**src/rtl/onehot_decoder_2to4.sv**
```systemverilog
// -----------------------------------------------------------------------------
// onehot_decoder_2to4
//
// Purpose:
//   Decodes a 2-bit binary code from an upstream 4-to-2 encoder back into a
//   one-hot word. Beats arrive through a valid/ready handshake. Each decoded
//   word is buffered in a 2-entry FIFO, and the output side is a valid/ready
//   stream driven from the registered FIFO head. Beats that the encoder flagged
//   as invalid are dropped and counted in a saturating error counter.
//
//   A three-state controller gates acceptance:
//     IDLE  : nothing accepted; waits for En.
//     RUN   : accepts beats while En is high.
//     FLUSH : En dropped with data still queued; the FIFO drains to the output.
//             If En returns, the queued contents are kept and RUN resumes.
//
// Ports:
//   clk        in   1      single clock, rising edge
//   rst_n      in   1      asynchronous active-low reset
//   En         in   1      decoder enable; low stops acceptance of new codes
//   Din        in   2      binary code from the encoder
//   Din_err    in   1      encoder flagged this beat as invalid
//   in_valid   in   1      Din/Din_err valid this cycle
//   in_ready   out  1      block accepts a beat this cycle
//   Do         out  4      one-hot word at the FIFO head (0 when empty)
//   out_valid  out  1      Do valid
//   out_ready  in   1      downstream accepts Do
//   err_cnt    out  CNT_W  saturating count of accepted error beats
//   busy       out  1      high while in FLUSH
// -----------------------------------------------------------------------------
module onehot_decoder_2to4 #(
  parameter int CNT_W = 8
) (
  input  logic             clk,
  input  logic             rst_n,
  input  logic             En,
  input  logic [1:0]       Din,
  input  logic             Din_err,
  input  logic             in_valid,
  output logic             in_ready,
  output logic [3:0]       Do,
  output logic             out_valid,
  input  logic             out_ready,
  output logic [CNT_W-1:0] err_cnt,
  output logic             busy
);

  typedef enum logic [1:0] {
    ST_IDLE  = 2'd0,
    ST_RUN   = 2'd1,
    ST_FLUSH = 2'd2
  } state_e;

  localparam int unsigned DEPTH = 2;

  // Binary code to one-hot word.
  function automatic logic [3:0] f_decode(input logic [1:0] code);
    logic [3:0] word;
    word = 4'b0000;
    word[code] = 1'b1;
    return word;
  endfunction

  // ---------------------------------------------------------------------------
  // Registers and handshake wires
  // ---------------------------------------------------------------------------
  state_e           r_state;
  state_e           w_state_nxt;

  logic [3:0]       r_mem [DEPTH];
  logic             r_wr_ptr;
  logic             r_rd_ptr;
  logic [1:0]       r_count;
  logic [1:0]       w_count_nxt;

  logic [CNT_W-1:0] r_err_cnt;

  logic             w_full;
  logic             w_empty;
  logic             w_pop;
  logic             w_accept;
  logic             w_push;
  logic             w_err_beat;
  logic             w_in_ready;
  logic             w_busy;

  assign w_full  = (r_count == 2'd2);
  assign w_empty = (r_count == 2'd0);

  // The head leaves on any edge where it is valid and downstream is ready.
  assign w_pop = !w_empty && out_ready;

  // A full FIFO can still take a beat when the head leaves on the same edge,
  // which is what sustains one beat per cycle.
  always_comb begin
    w_in_ready = 1'b0;
    w_busy     = 1'b0;
    unique case (r_state)
      ST_RUN:   w_in_ready = En && (!w_full || w_pop);
      ST_FLUSH: w_busy     = 1'b1;
      default:  ;
    endcase
  end

  assign w_accept   = in_valid && w_in_ready;
  // Error beats complete the handshake but never enter the FIFO.
  assign w_push     = w_accept && !Din_err;
  assign w_err_beat = w_accept &&  Din_err;

  always_comb begin
    w_count_nxt = r_count;
    unique case ({w_push, w_pop})
      2'b10:   w_count_nxt = r_count + 2'd1;
      2'b01:   w_count_nxt = r_count - 2'd1;
      default: w_count_nxt = r_count;
    endcase
  end

  // ---------------------------------------------------------------------------
  // Controller
  // ---------------------------------------------------------------------------
  // NOTE: every sequential block uses non-blocking assignments so that all
  // registers sample the same pre-edge values; the combinational blocks use
  // blocking assignments and give each target a default first so that no
  // latch is inferred on an unlisted path.
  always_ff @(posedge clk or negedge rst_n) begin
    if (!rst_n) begin
      r_state <= ST_IDLE;
    end else begin
      r_state <= w_state_nxt;
    end
  end

  always_comb begin
    w_state_nxt = r_state;
    unique case (r_state)
      ST_IDLE: begin
        if (En) w_state_nxt = ST_RUN;
      end
      ST_RUN: begin
        if (!En) w_state_nxt = w_empty ? ST_IDLE : ST_FLUSH;
      end
      ST_FLUSH: begin
        // Re-enabling takes priority over finishing the drain; the queued
        // words stay put and go out in their original order.
        if (En)                        w_state_nxt = ST_RUN;
        else if (w_count_nxt == 2'd0)  w_state_nxt = ST_IDLE;
      end
      default: w_state_nxt = ST_IDLE;
    endcase
  end

  // ---------------------------------------------------------------------------
  // FIFO
  // ---------------------------------------------------------------------------
  always_ff @(posedge clk or negedge rst_n) begin
    if (!rst_n) begin
      r_wr_ptr <= 1'b0;
      r_rd_ptr <= 1'b0;
      r_count  <= 2'd0;
    end else begin
      if (w_push) r_wr_ptr <= ~r_wr_ptr;
      if (w_pop)  r_rd_ptr <= ~r_rd_ptr;
      r_count <= w_count_nxt;
    end
  end

  // NOTE: the storage array has no reset. Reset clears the occupancy count,
  // and Do is masked by out_valid, so stale words can never be observed.
  always_ff @(posedge clk) begin
    if (w_push) r_mem[r_wr_ptr] <= f_decode(Din);
  end

  // ---------------------------------------------------------------------------
  // Error counter
  // ---------------------------------------------------------------------------
  always_ff @(posedge clk or negedge rst_n) begin
    if (!rst_n) begin
      r_err_cnt <= '0;
    end else if (w_err_beat && (r_err_cnt != {CNT_W{1'b1}})) begin
      r_err_cnt <= r_err_cnt + 1'b1;
    end
  end

  // ---------------------------------------------------------------------------
  // Outputs
  // ---------------------------------------------------------------------------
  // Do depends only on registers, so there is no path from Din to Do, and it
  // drops to zero as soon as reset clears the count, without waiting for clk.
  assign out_valid = !w_empty;
  assign Do        = w_empty ? 4'b0000 : r_mem[r_rd_ptr];
  assign in_ready  = w_in_ready;
  assign busy      = w_busy;
  assign err_cnt   = r_err_cnt;

  // ---------------------------------------------------------------------------
  // Internal consistency checks
  // ---------------------------------------------------------------------------
  a_no_overflow : assert property (@(posedge clk) disable iff (!rst_n)
    r_count <= 2'd2);

  a_no_push_when_full : assert property (@(posedge clk) disable iff (!rst_n)
    !(w_push && w_full && !w_pop));

  a_do_onehot : assert property (@(posedge clk) disable iff (!rst_n)
    out_valid |-> $onehot(Do));

  a_no_accept_outside_run : assert property (@(posedge clk) disable iff (!rst_n)
    (r_state != ST_RUN) |-> !in_ready);

endmodule
```
**config.mk**
```make
export PLATFORM = asap7
export DESIGN_NAME = onehot_decoder_2to4
export DESIGN_NICKNAME = d
export VERILOG_FILES = /design/src/rtl/onehot_decoder_2to4.sv
export SDC_FILE = /design/constraint.sdc
export NUM_CORES = 1
export LEC_CHECK = 0
export ABC_AREA = 1
export BUFFER_PORTS_ARGS = -buffer_cell BUFx3_ASAP7_75t_R
export CAP_MARGIN = 20
export CORE_ASPECT_RATIO = 0.8
export CORE_MARGIN = 1.5
export CORE_UTILIZATION = 25
export CORNER = WC
export DETAILED_ROUTE_END_ITERATION = 7
export PLACE_DENSITY = 0.43
export SLEW_MARGIN = 15
export SYNTH_ARGS = -nofsm -noshare
export SYNTH_HDL_FRONTEND = slang
export SYNTH_SLANG_ARGS = --single-unit
```
**constraint.sdc**
```tcl
# times in ps, capacitances in fF
create_clock -name clk -period 452 [get_ports clk]
set_input_delay 0 -clock clk [delete_from_list [all_inputs] [get_ports clk]]
set_output_delay 0 -clock clk [all_outputs]
set_load 2 [all_outputs]
```
* Word level (Yosys, flattened, before mapping)
Memory sizes are Yosys's and may differ from the RTL's.
Cells that the tools add are included.
** Word-level totals
- Memories kept :: 1
- Word-level logic and storage cells :: 51
- Input bits :: 8
- Register bits after elaboration :: 14
- Output and inout port bits :: 15
- Bits in writable memories :: 8
** Cells by class
- Order comparisons :: 2
- Equality and inequality tests :: 9
- Bitwise gates (word level) :: 2
- Add/sub/neg operators :: 3
- Reduce and logical (&&, ||, !) cells :: 15
- Muxes and demuxes :: 14
** Memory list
- r_mem :: depth 2, width 4, rd ports 1, clocked after Yosys merged registers in 0, wr ports 1, RTL line 70 : logic [3:0] r_mem [DEPTH];
** Operators by type and width (count)
- 2-bit two-way mux :: 5
- 8-bit by 1-bit adder with 8-bit output (second input constant) :: 1
- 8-bit inequality test (second input constant) :: 1
- 1-bit logical AND :: 7
- 2-bit == test (second input constant) :: 3
- 2-bit zero test :: 3
- 2-bit case mux with 3 select lines :: 1
- 1-bit two-way mux :: 5
- 2-bit by 1-bit == test with 1-bit output (second input constant) :: 2
- 4-bit two-way mux :: 1
- 2-bit inequality test (second input constant) :: 2
- 2-bit case mux with 2 select lines :: 1
- 1-bit zero test :: 3
- 2-bit by 3-bit less-than comparator with 1-bit output (second input constant) :: 1
- 3-bit inequality test (second input constant) :: 1
- 3-bit AND reduction :: 1
- 2-bit by 1-bit adder with 2-bit output (second input constant) :: 1
- 1-bit demux with 2-bit select :: 1
- 2-bit by 1-bit >= comparator with 1-bit output (second input constant) :: 1
- 1-bit NOT :: 2
- 2-bit by 1-bit subtractor with 2-bit output (second input constant) :: 1
- 1-bit logical OR :: 1

* Depth between registers and ports, before layout
Gate-level depths: netlist (run 1).
- Depth in word-level cells :: 14
- Mapped depth :: 11
- Gate-level depth less buffers :: 10

* Least setup slack after synthesis (run 1)
OpenSTA, ideal clock, no wires.
- Path type :: register to register
- Start :: register r_err_cnt[1] (netlist: err_cnt[1])
- End :: register r_err_cnt[2] (netlist: err_cnt[2])
- Cell stages (with the launch flop) :: 9
- Setup time :: 34.3 ps
- Buffers on the path :: 0
- Arrival :: 397.8 ps
- Data required time :: 417.7 ps
- Period minus slack after synthesis :: 432.1 ps
- Setup slack :: 19.9 ps
- Cells stage by stage :: DFFASRHQNx1 NOR2x1 AND3x1 NAND2x1 NOR2x1 AND3x1 NOR2x1 AND2x2 XOR2x2
** On the way
- Word-level cells in the longest chain between the ends :: 2
- Elaborated cells on any way between the ends :: 3
- Those cells by class :: add/sub: 1; eq/ne: 1; reduce/logical: 1
** Ends and longest elaborated chain
- from (decl) :: RTL line 76 : logic [CNT_W-1:0] r_err_cnt;
- from (signal assigned) :: RTL line 181 : r_err_cnt <= r_err_cnt + 1'b1;
- branches (longest 2 deep; another with 8-bit by 1-bit adder with 8-bit output)
Several ways; the timed one is not identified.
A chain may end at the register's enable or synchronous reset.

* Worst setup path in the final report (run 1)
- Start :: register r_count[0]
- End :: memory r_mem[0][0]
** On the way
- Word-level cells in the longest chain between the ends :: 10
- Elaborated cells on any way between the ends :: 12
- Those cells by class :: eq/ne: 1; mux: 3; reduce/logical: 8
** Ends and longest elaborated chain
- from (decl) :: RTL line 73 : logic [1:0] r_count;
- from (signal assigned) :: RTL line 164 : r_count <= w_count_nxt;
- 2-bit zero test :: RTL line 88 : assign w_empty = (r_count == 2'd0);
- 1-bit zero test :: RTL line 91 : assign w_pop = !w_empty && out_ready;
- 1-bit logical AND :: RTL line 91
- 1-bit logical OR * :: RTL line 99 : ST_RUN: w_in_ready = En && (!w_full || w_pop);
- 1-bit logical AND * :: RTL line 99
- 1-bit two-way mux * :: RTL line 98 : unique case (r_state)
- 1-bit logical AND * :: RTL line 105 : assign w_accept = in_valid && w_in_ready;
- 1-bit logical AND * :: RTL line 107 : assign w_push = w_accept && !Din_err;
- 1-bit two-way mux * :: RTL line 171 : if (w_push) r_mem[r_wr_ptr] <= f_decode(Din);
- 1-bit two-way mux (implied by the code) * :: RTL line 171
- to (decl) :: RTL line 70
Every way passes the cells marked *; elsewhere a longest branch is shown, timed or not.

==> reports/qor.csv, run 1 <==
stage,metric,value,unit
outcome,outcome,completed,
timing,report.final.setup_viol,0,
worst_setup_path,startpoint,r_count[0],
placed_design,detailedPlacementHpwl,309,um
timing,worst_slew_pin_slew,137,ps
worst_setup_path,timing_worst_setup_path_type,flop to flop,
timing,fin_worst_skew,10.1,ps
run,max_cap_violations,0,
worst_setup_path,cp_common_cell,BUFx2_ASAP7_75t_R,
floorplanning,die-width,13.4,um
logic_synthesis,netlist_instances,160,
clocking,tritoncts,done,
clocking,cts_inserted_buffers,3,
timing,post-route-period-util,95.1,%
worst_setup_path,endpoint_kind,flop,
placed_design,replace_congestion,0.516,
clocking,htree_num_levels,1,
floorplanning,die-area,152,um2
timing,final_max_slew_viol_count,0,
timing,final_critical_path_setup_slack,22.3,ps
timing,setup_tns,0,ps
worst_setup_path,cp_data_arrival_time,487,ps
worst_setup_path,worst_path_dominant_cell_family,simple AND/OR/NAND/NOR gates,
floorplanning,initial_core_util,25.9,%
worst_setup_path,cp_num_buf_inv,5,
worst_setup_path,worst_path_max_delay_cell,DFFASRHQNx1_ASAP7_75t_R,
route,drtIter0Drc,28,
cells_and_area,insertedDiodeCount,0,
logic_synthesis,synth_warnings,1,
cells_and_area,nets,231,
timing,finalWorstPathRequiredPeriod,430,ps
floorplanning,design.core.area,84.0,um2
route,drc,0,
logic_synthesis,synth.distinct_cells,32,
placed_design,port_buffers,22,
worst_setup_path,timing.critical_path.required,509,ps
worst_setup_path,cp.depth,11,
cells_and_area,instances_no_fill,282,
power,ir_worst_vdd,2.38,mV
global_routing,globalRouteOverflowTotal,0,
logic_synthesis,synth.cell_area,21.7,um2
route,detailroute.via_count,1474,
floorplanning,io_pins,23,
worst_setup_path,worst_setup_path_start_kind,flop,
min_path,hp-class,input pin to flop,
route,routed_via_density,5.23,
placed_design,dp_cells,258,
clocking,clkSinkCount,22,
cells_and_area,fillCellCount,412,
cells_and_area,synthToLayoutAreaGrowth,28.2,%
clocking,clock_tree.buffer_depth,2,
clocking,cts.clk_slew.worst_paths,66,ps
worst_setup_path,critPathCapture,r_mem[0][0],
timing,finalHoldViolations,0,
worst_setup_path,slowest_delay,103,ps
worst_setup_path,cp_max_fo,8,
timing,rsz0062_at_grt,no,
clocking,cts_root_buf,BUFx2_ASAP7_75t_R,
worst_setup_path,critical_path.reg2reg.startpoint,r_count[0],
route,total_wirelength,376,um
route,firstDrtPassIters,2,
global_routing,first_global_vias,1378,
worst_setup_path,ff_to_ff_end,r_mem[0][0],
worst_setup_path,worstPathCellList,BUFx6f -> INVx4 -> NOR3x2 -> NOR2x2 -> NAND3x2 -> NOR2x1 -> INVx2 -> OR3x1 -> BUFx2 -> OAI21x1 -> BUFx2,
placed_design,pre_cts_ws,7.03,ps
floorplanning,die_h,11.3,um
logic_synthesis,post_synthesis_mean_instance_area,0.136,um2
worst_setup_path,number_of_cell_instances_on_the_worst_register_to_register_path,11,
logic_synthesis,synth.ff_latch_count,22,
power,pwr_density_cell,9090,mW/mm2
clocking,worst_skew_pair.late_latency,74,ps
floorplanning,floorplan.rows,30,
cells_and_area,layout-drive-gt1-share,40.5,%
route,drt.antenna.violating_nets,0,
route,post_drt_wl_per_cell,1.33,um
global_routing,pin_count_of_the_biggest_net_entering_global_routing,15,
worst_setup_path,setup.reg_to_reg.worst_slack,22,ps
power,static-leakage-power,291,nW
cells_and_area,final_core_utilization,33.2,%
global_routing,global_route_wire_length_before_repair,634,um
global_routing,grt_util_all_layers,3.20,%
logic_synthesis,synth.yosys.seq_area_share,35.1,%
timing,relSlewSlack,57.1,%
timing,max_freq,2.33,GHz
[timing repair]
item                                    in CTS  in global routing
setup buffers                                0                  3
hold endpoints to repair                    27                  1
resized for setup                            1                  3
endpoints found under the setup margin       1                  3
pin swaps                                    0                  2
hold buffers                                16                  1
[cell families after synthesis]
family / after synthesis / share of synthesized area (%)
compound gates: 37 / 18.7
flops: 22 / 35.1
other cells: 1 / 0.201
xor+xnor: 5 / 3.69
simple gates: 56 / 31.2
buf+inv: 39 / 11.1
[cells in the mapped netlist]
library cell,count,share of area [%]
NOR3x1_ASAP7_75t_R,4,3.0
AND2x6_ASAP7_75t_R,1,0.80
AND3x1_ASAP7_75t_R,7,2.8
BUFx2_ASAP7_75t_R,6,2.0
OAI21x1_ASAP7_75t_R,13,7.0
OA21x2_ASAP7_75t_R,5,2.3
NOR2x1_ASAP7_75t_R,14,5.6
TIEHIx1_ASAP7_75t_R,1,0.20
NAND3x1_ASAP7_75t_R,5,3.7
BUFx12f_ASAP7_75t_R,1,1.2
NAND3x2_ASAP7_75t_R,2,2.7
XNOR2x2_ASAP7_75t_R,1,0.74
INVx1_ASAP7_75t_R,26,5.2
AND2x2_ASAP7_75t_R,1,0.40
BUFx4f_ASAP7_75t_R,1,0.54
NAND2x1_ASAP7_75t_R,9,3.6
DFFASRHQNx1_ASAP7_75t_R,14,24
OR4x1_ASAP7_75t_R,1,0.47
NOR3x2_ASAP7_75t_R,2,2.7
NOR2x2_ASAP7_75t_R,2,1.3
AND4x1_ASAP7_75t_R,1,0.47
OA211x2_ASAP7_75t_R,4,2.1
INVx5_ASAP7_75t_R,1,0.47
OR3x1_ASAP7_75t_R,4,1.6
INVx2_ASAP7_75t_R,2,0.54
AOI21x1_ASAP7_75t_R,9,4.8
AO21x1_ASAP7_75t_R,6,2.4
INVx4_ASAP7_75t_R,1,0.40
NAND2x2_ASAP7_75t_R,3,2.0
XOR2x2_ASAP7_75t_R,4,3.0
DFFHQNx1_ASAP7_75t_R,8,11
BUFx6f_ASAP7_75t_R,1,0.67
[through the flow]
stage	hold WS (ps)	total power, mW	cell area, um2
after CTS	0.0929	0.255	27.5
final	2.16	0.253	27.9
after global placement	7.89	0.233	26.0
after floorplan	-28.2	0.205	22.3
after global routing	1.09	0.265	27.9
after detailed placement	7.66	0.232	26.0
[worst min path at each step]
stage / startpoint / endpoint / slack [ps] / cells past startpoint
detailed placement: rst_n / err_cnt[2] / 8 / 1
global route: Din[0] / r_mem[1][2] / 1 / 5
global placement: rst_n / err_cnt[2] / 8 / 1
finish: Din[0] / r_mem[0][3] / 2 / 5
CTS: Din[1] / r_mem[0][1] / 0.09 / 5
floorplan: rst_n / err_cnt[0] / -28 / 0
[final cells by class]
cell class | count | area [um2] | area share [%]
Sequential cell | 22 | 7.64 | 27.4
Tie cell | 14 | 0.612 | 2.20
Inverter | 30 | 1.46 | 5.23
Timing Repair Buffer | 54 | 4.36 | 15.6
Clock buffer | 3 | 0.219 | 0.785
Clock inverter | 1 | 0.0729 | 0.262
Tap cell | 60 | 1.75 | 6.28
Multi-Input combinational cell | 98 | 11.8 | 42.2
[layout by cell type, fill, tap and decap left out, types with 7 or more instances in the layout]
master                   instances
AND3x1_ASAP7_75t_R               7
AOI21x1_ASAP7_75t_R              9
BUFx2_ASAP7_75t_R               32
BUFx3_ASAP7_75t_R               24
DFFASRHQNx1_ASAP7_75t_R         14
DFFHQNx1_ASAP7_75t_R             8
INVx1_ASAP7_75t_R               25
NAND2x1_ASAP7_75t_R              8
NOR2x1_ASAP7_75t_R              13
OAI21x1_ASAP7_75t_R             13
TIEHIx1_ASAP7_75t_R             14
[report_power, final]
| group | total, mW | internal (mW) | switching, mW |
|---|---|---|---|
| registers | 0.0859 | 0.0723 | 0.0136 |
| logic | 0.147 | 0.0687 | 0.0778 |
| clock network | 0.0207 | 0.00617 | 0.0145 |
[registers in the layout, summed over array words and instances (netlist names)]
signal and flops:
err_cnt 8, r_mem 8, r_count 2, r_state 2, r_rd_ptr 1, r_wr_ptr 1
[per-layer routing]
metal	vias up	routed length [um]	GRT usage, %
M7	-	0	0
M6	0	0	0
M5	0	11	0.607
M4	11	26	1.49
M3	56	160	5.75
M2	793	178	7.74
M1	614	-	-
[worst register-to-register path, delay by kind of cell (launching register included)]
family	cells	stage delay [ps]
AO/OA/AOI/OAI	1	11
buffers and inverters	5	146
flip-flops	1	103
AND/OR/NAND/NOR	5	157
(Power assumes the default switching activity.)
==> run 2, diff against run 1 <==
--- a/config.mk
+++ b/config.mk
@@ -13,7 +13,6 @@
 export CORE_UTILIZATION = 25
 export CORNER = WC
 export DETAILED_ROUTE_END_ITERATION = 7
-export PLACE_DENSITY = 0.43
 export SLEW_MARGIN = 15
 export SYNTH_ARGS = -nofsm -noshare
 export SYNTH_HDL_FRONTEND = slang
==> constraint.sdc (replaced) <==
# times in ps, capacitances in fF
create_clock -name clk -period 440 [get_ports clk]
set_input_delay 0 -clock clk [delete_from_list [all_inputs] [get_ports clk]]
set_output_delay 0 -clock clk [all_outputs]
set_load 2 [all_outputs]
==> run 2 against run 1 <==
Die area is the same. Setup slack lost 5.1 ps. Via count grew 2.1%. Combinational power grew 5%. Count of clock-buffer cells in the layout grew 1. First-iteration DRC count shrank 39%. Cell count grew 0.71%. Power grew 4.5%. Clock power grew 9%. Core utilization grew 0.19 points. Critical path depth is the same. Sequential share of layout area shrank 0.16 points. Largest cell class unchanged.
==> reports/qor.csv, run 2 (synthesis results as in run 1) <==
stage,metric,value,unit,change
worst_setup_path,worst_setup_path_start_kind,flop,,
route,post_drt_wl_per_cell,1.31,um,-1.8%
placed_design,replace_congestion,0.502,,-2.7%
worst_setup_path,worst_path_dominant_cell_family,simple AND/OR/NAND/NOR gates,,
floorplanning,die_h,11.3,um,unchanged
cells_and_area,stdcell_area,28.0,um2,+0.58%
floorplanning,io_pins,23,,unchanged
route,drtIter0Drc,17,,-39%
power,power.total,0.265,mW,+4.5%
worst_setup_path,cp_max_fo,5,,-3
timing,final_max_slew_viol_count,0,,unchanged
route,drc,0,,unchanged
outcome,outcome,completed,,
timing,finalHoldViolations,0,,unchanged
floorplanning,floorplan.rows,30,,unchanged
floorplanning,die-width,13.4,um,unchanged
clocking,cts_inserted_buffers,3,,unchanged
timing,worst_slew_pin_slew,134,ps,-2.90 ps
cells_and_area,instances_no_fill,284,,+0.71%
power,ir_worst_vdd,2.27,mV,-4.5%
cells_and_area,final_core_utilization,33.4,%,+0.19 points
cells_and_area,layout-drive-gt1-share,40.6,%,+0.084 points
worst_setup_path,critical_path.reg2reg.startpoint,r_count[1],,
clocking,clock_tree.buffer_depth,2,,unchanged
floorplanning,design.core.area,84.0,um2,unchanged
timing,relSlewSlack,58.0,%,+0.91 points
placed_design,port_buffers,22,,unchanged
timing,hold_ws,14.9,ps,+12.7 ps
placed_design,place_area,26.0,um2,about the same
clocking,cts.clk_slew.worst_paths,57,ps,-9 ps
clocking,cts_root_buf,BUFx2_ASAP7_75t_R,,
worst_setup_path,timing.critical_path.required,491,ps,-18 ps
floorplanning,die-area,152,um2,unchanged
worst_setup_path,cp_common_cell,NAND2x2_ASAP7_75t_R,,
global_routing,grt-busiest-layer,M2,,
clocking,worst_skew_pair.late_latency,70,ps,-4 ps
clocking,htree_num_levels,1,,unchanged
run,max_cap_violations,0,,unchanged
worst_setup_path,worst_path_max_delay_cell,DFFASRHQNx1_ASAP7_75t_R,,
power,pwr_density_cell,9440,mW/mm2,+3.9%
global_routing,grt_use_m4,1.49,%,unchanged
cells_and_area,synthToLayoutAreaGrowth,29.0,%,
clocking,tritoncts,done,,
timing,fin_worst_skew,6.02,ps,-4.04 ps
global_routing,use_m3,5.59,%,-0.16 points
cells_and_area,most-common-layout-cells,"BUFx2_ASAP7_75t_R, INVx1_ASAP7_75t_R, BUFx3_ASAP7_75t_R",,
placed_design,dp_cells,258,,unchanged
global_routing,gr-usage-m2,7.47,%,-0.27 points
cells_and_area,sequential_cell_area,7.64,um2,unchanged
timing,post-route-period-util,96.1,%,+1.0 points
global_routing,pin_count_of_the_biggest_net_entering_global_routing,15,,unchanged
route,routed_via_density,5.30,,+1.4%
timing,finalWorstPathRequiredPeriod,423,ps,-6.86 ps
placed_design,detailedPlacementHpwl,306,um,-0.91%
cells_and_area,nets,233,,+0.87%
floorplanning,initial_core_util,25.9,%,unchanged
placed_design,pre_cts_ws,5.31,ps,-1.72 ps
worst_setup_path,cp_num_buf_inv,2,,-3
timing,report.final.setup_viol,0,,unchanged
cells_and_area,commonest_non_fill_non_tap_cell_in_the_layout,BUFx2_ASAP7_75t_R,,
timing,setup_tns,0,ps,unchanged
cells_and_area,insertedDiodeCount,0,,unchanged
global_routing,first_global_vias,1374,,-0.29%
worst_setup_path,endpoint_kind,flop,,
worst_setup_path,timing_worst_setup_path_type,flop to flop,,
timing,rsz0062_at_grt,no,,
clocking,clkSinkCount,22,,unchanged
global_routing,global_route_wire_length_before_repair,618,um,-2.5%
route,detailroute.via_count,1505,,+2.1%
global_routing,globalRouteOverflowTotal,0,,unchanged
timing,final_critical_path_setup_slack,17.2,ps,-5.14 ps
timing,max_freq,2.36,GHz,+1.6%
cells_and_area,multiInputGateArea,11.7,um2,-0.37%
worst_setup_path,startpoint,r_count[1],,
route,drt.antenna.violating_nets,0,,unchanged
global_routing,grt_util_all_layers,3.13,%,-0.069 points
worst_setup_path,slowest_delay,113,ps,+10 ps
min_path,hp-class,input pin to asynchronous set/reset pin,,
route,firstDrtPassIters,3,,+1
worst_setup_path,worstPathCellList,BUFx3 -> NAND2x2 -> AND2x6 -> INVx5 -> AOI21x1 -> NOR2x1 -> OAI21x1 -> NAND2x2 -> NOR2x2 -> OAI21x1 -> NAND2x2,,
power,static-leakage-power,292,nW,+0.33%
worst_setup_path,cp_data_arrival_time,474,ps,-13 ps
route,total_wirelength,372,um,-1.1%
cells_and_area,fillCellCount,402,,-2.4%
==> run 2: worst register-to-register path, stage by stage, from the launching register on <==
cell and delay (ps):
DFFASRHQNx1_ASAP7_75t_R 113, BUFx3_ASAP7_75t_R 48, NAND2x2_ASAP7_75t_R 20, AND2x6_ASAP7_75t_R 42, INVx5_ASAP7_75t_R 19, AOI21x1_ASAP7_75t_R 29
NOR2x1_ASAP7_75t_R 26, OAI21x1_ASAP7_75t_R 31, NAND2x2_ASAP7_75t_R 22, NOR2x2_ASAP7_75t_R 17, OAI21x1_ASAP7_75t_R 20, NAND2x2_ASAP7_75t_R 18
==> run 2: routing by layer <==
layer | vias up | wire length, um
M1 | 618 | -
M7 | - | 0
M6 | 0 | 0
M4 | 12 | 31
M2 | 804 | 164
M5 | 0 | 10
M3 | 71 | 165
==> run 2: final cells by class <==
type | instances | area share (%)
Tap cell | 60 | 6.24
Inverter | 30 | 5.15
Multi-Input combinational cell | 98 | 41.8
Sequential cell | 22 | 27.2
Timing Repair Buffer | 56 | 16.2
Tie cell | 14 | 2.18
Clock buffer | 4 | 1.20
==> run 2: worst paths after layout <==
path                       slack [ps]  cells past startpoint     endpoint
min in group clk                   18                      6   r_count[0]
setup / recovery                   17                     11   r_state[1]
hold / removal                     15                      5   err_cnt[2]
max in group asynchronous         387                      5   r_state[0]
setup reg to reg                   17                     11   r_state[1]
hold reg to reg                    78                      1  r_mem[0][2]
==> run 2: what timing repair did <==
item,CTS,global route
setup buffers,0,6
gates resized for setup,0,5
setup endpoints to repair,0,4
hold buffers,15,1
hold endpoints to repair,26,1
==> run 2: report_power, final <==
| part | leakage (nW) | switching, mW | internal [mW] |
|---|---|---|---|
| registers | 55.7 | 0.0143 | 0.0742 |
| logic | 232 | 0.0798 | 0.0736 |
| clock network | 4.71 | 0.0138 | 0.00872 |
| total | 292 | 0.108 | 0.157 |
==> run 3, diff against run 2 <==
--- a/config.mk
+++ b/config.mk
@@ -9,7 +9,6 @@
 export BUFFER_PORTS_ARGS = -buffer_cell BUFx3_ASAP7_75t_R
 export CAP_MARGIN = 20
 export CORE_ASPECT_RATIO = 0.8
-export CORE_MARGIN = 1.5
 export CORE_UTILIZATION = 25
 export CORNER = WC
 export DETAILED_ROUTE_END_ITERATION = 7
==> run 3 against run 2 <==
Critical endpoint is now err_cnt[1]. Sequential share of layout area is essentially flat. Combinational power is essentially flat. Via count shrank 1.6%. Die area shrank 16%. Sequential power grew 0.6%. Non-clock buffer count is the same. Clock power shrank 7%.
==> reports/qor.csv, run 3 (synthesis results as in run 1) <==
stage,metric,value,unit,change
outcome,outcome,completed,,
global_routing,grt_util_all_layers,3.71,%,+0.57 points
floorplanning,floorplan.rows,30,,unchanged
global_routing,use_m3,6.28,%,+0.69 points
clocking,cts.clk_slew.worst_paths,60,ps,+3 ps
timing,report.final.setup_viol,0,,unchanged
floorplanning,io_pins,23,,unchanged
placed_design,detailedPlacementHpwl,296,um,-3.6%
cells_and_area,nets,233,,unchanged
power,static-leakage-power,290,nW,-0.72%
route,post_drt_wl_per_cell,1.30,um,-0.54%
global_routing,grt-busiest-layer,M2,,
timing,max_freq,2.35,GHz,-0.53%
worst_setup_path,cp_data_arrival_time,479,ps,+4 ps
worst_setup_path,number_of_cell_instances_on_the_worst_register_to_register_path,9,,-2
worst_setup_path,cp_max_fo,4,,-1
global_routing,global_route_wire_length_before_repair,632,um,+2.3%
route,drt.antenna.violating_nets,0,,unchanged
global_routing,grt_use_m4,1.90,%,+0.42 points
timing,finalHoldViolations,0,,unchanged
route,drtIter0Drc,25,,+8
floorplanning,initial_core_util,25.9,%,unchanged
worst_setup_path,timing.critical_path.required,494,ps,+2 ps
floorplanning,die-area,128,um2,-16%
floorplanning,design.core.area,84.0,um2,unchanged
power,power.total,0.266,mW,+0.44%
clocking,cts_inserted_buffers,3,,unchanged
worst_setup_path,endpoint_kind,flop,,
floorplanning,die-width,12.4,um,-7.4%
clocking,tritoncts,done,,
clocking,worst_skew_pair.late_latency,71,ps,about the same
floorplanning,die_h,10.3,um,-8.8%
cells_and_area,most-common-layout-cells,"BUFx2_ASAP7_75t_R, INVx1_ASAP7_75t_R, BUFx3_ASAP7_75t_R",,
power,ir_worst_vdd,2.13,mV,-6.2%
global_routing,first_global_vias,1389,,+1.1%
worst_setup_path,worst_setup_path_start_kind,flop,,
timing,finalWorstPathRequiredPeriod,425,ps,+2.23 ps
route,detailroute.via_count,1481,,-1.6%
placed_design,port_buffers,22,,unchanged
clocking,cts_root_buf,BUFx2_ASAP7_75t_R,,
placed_design,dp_cells,257,,-0.39%
clocking,clock_tree.buffer_depth,2,,unchanged
timing,hold_ws,3.93,ps,-10.9 ps
timing,setup_tns,0,ps,unchanged
cells_and_area,synthToLayoutAreaGrowth,28.9,%,about the same
timing,post-route-period-util,96.6,%,+0.51 points
timing,final_max_slew_viol_count,0,,unchanged
route,firstDrtPassIters,2,,-1
timing,relSlewSlack,57.7,%,-0.26 points
worst_setup_path,timing_worst_setup_path_type,flop to flop,,
timing,fin_worst_skew,8.08,ps,+2.06 ps
power,pwr_density_cell,9490,mW/mm2,+0.49%
route,routed_via_density,5.21,,-1.6%
cells_and_area,layout-drive-gt1-share,41.1,%,+0.45 points
cells_and_area,insertedDiodeCount,0,,unchanged
route,drc,0,,unchanged
route,total_wirelength,370,um,-0.54%
cells_and_area,commonest_non_fill_non_tap_cell_in_the_layout,BUFx2_ASAP7_75t_R,,
clocking,htree_num_levels,1,,unchanged
min_path,hp-class,input pin to flop,,
placed_design,replace_congestion,0.524,,+4.2%
timing,worst_slew_pin_slew,135,ps,+0.826 ps
cells_and_area,instances_no_fill,284,,unchanged
clocking,clkSinkCount,22,,unchanged
min_path,hold_depth,4,,
cells_and_area,final_core_utilization,33.4,%,about the same
run,max_cap_violations,0,,unchanged
global_routing,pin_count_of_the_biggest_net_entering_global_routing,15,,unchanged
global_routing,globalRouteOverflowTotal,0,,unchanged
global_routing,gr-usage-m2,9.17,%,+1.7 points
## run 3: cell count changes in the layout (fill, tap and decap cells not counted)
| cell | delta |
|---|---|
| NAND2x1_ASAP7_75t_R | -1 |
| BUFx2_ASAP7_75t_R | +3 |
| NAND2x2_ASAP7_75t_R | +1 |
| BUFx4f_ASAP7_75t_R | -1 |
| BUFx3_ASAP7_75t_R | -2 |
## run 3: area by class of cell
type	count	area [um2]
fill	419	56.0
clock buffer	4	0.292
multi-input combinational	98	11.8
tie	14	0.612
sequential	22	7.64
timing repair buffer	56	4.51
tap	60	1.75
inverter	30	1.44
## run 3: per-layer routing
layer | up-vias | wire (um)
M5 | 0 | 10
M7 | - | 0
M6 | 0 | 0
M3 | 39 | 167
M1 | 618 | -
M4 | 12 | 29
M2 | 812 | 163
## run 3: path summary, 6_finish.rpt
| kind | startpoint | to | slack [ps] |
|---|---|---|---|
| max | err_cnt[1] | err_cnt[1] | 15 |
| min | Din[0] | r_mem[1][3] | 4 |
| min in group asynchronous | rst_n | err_cnt[3] | 14 |
| max reg2reg | err_cnt[1] | err_cnt[1] | 15 |
| max in group asynchronous | rst_n | r_state[1] | 386 |
| min reg2reg | r_mem[0][2] | r_mem[0][2] | 78 |
## run 3: metrics by stage
stage	setup slack, ps	area (um2)
5_1_grt	-0.195	28.0
2_1_floorplan	7.90	22.3
3_3_place_gp	6.57	25.9
3_5_place_dp	5.04	25.9
6_report	14.9	28.0
4_1_cts	3.92	27.1
## run 3: critical path, stage by stage, from the launching register on
cell	delay, ps
DFFASRHQNx1_ASAP7_75t_R	113
NOR2x1_ASAP7_75t_R	27
AND3x2_ASAP7_75t_R	58
NAND2x2_ASAP7_75t_R	22
NOR2x1_ASAP7_75t_R	21
AND3x1_ASAP7_75t_R	43
NOR2x1_ASAP7_75t_R	23
BUFx2_ASAP7_75t_R	43
NAND2x1_ASAP7_75t_R	20
XOR2x2_ASAP7_75t_R	35
## run 3: report_power, final
group | total [mW] | switching, mW | internal [mW]
logic | 0.156 | 0.0805 | 0.0752
clock network | 0.0210 | 0.0138 | 0.00723
registers | 0.0891 | 0.0148 | 0.0742
## run 3: repair_timing
action	CTS	global route
gates resized for setup	0	4
endpoints found under the hold margin	26	1
setup buffers	0	9
setup endpoints to repair	0	4
hold buffers	13	1
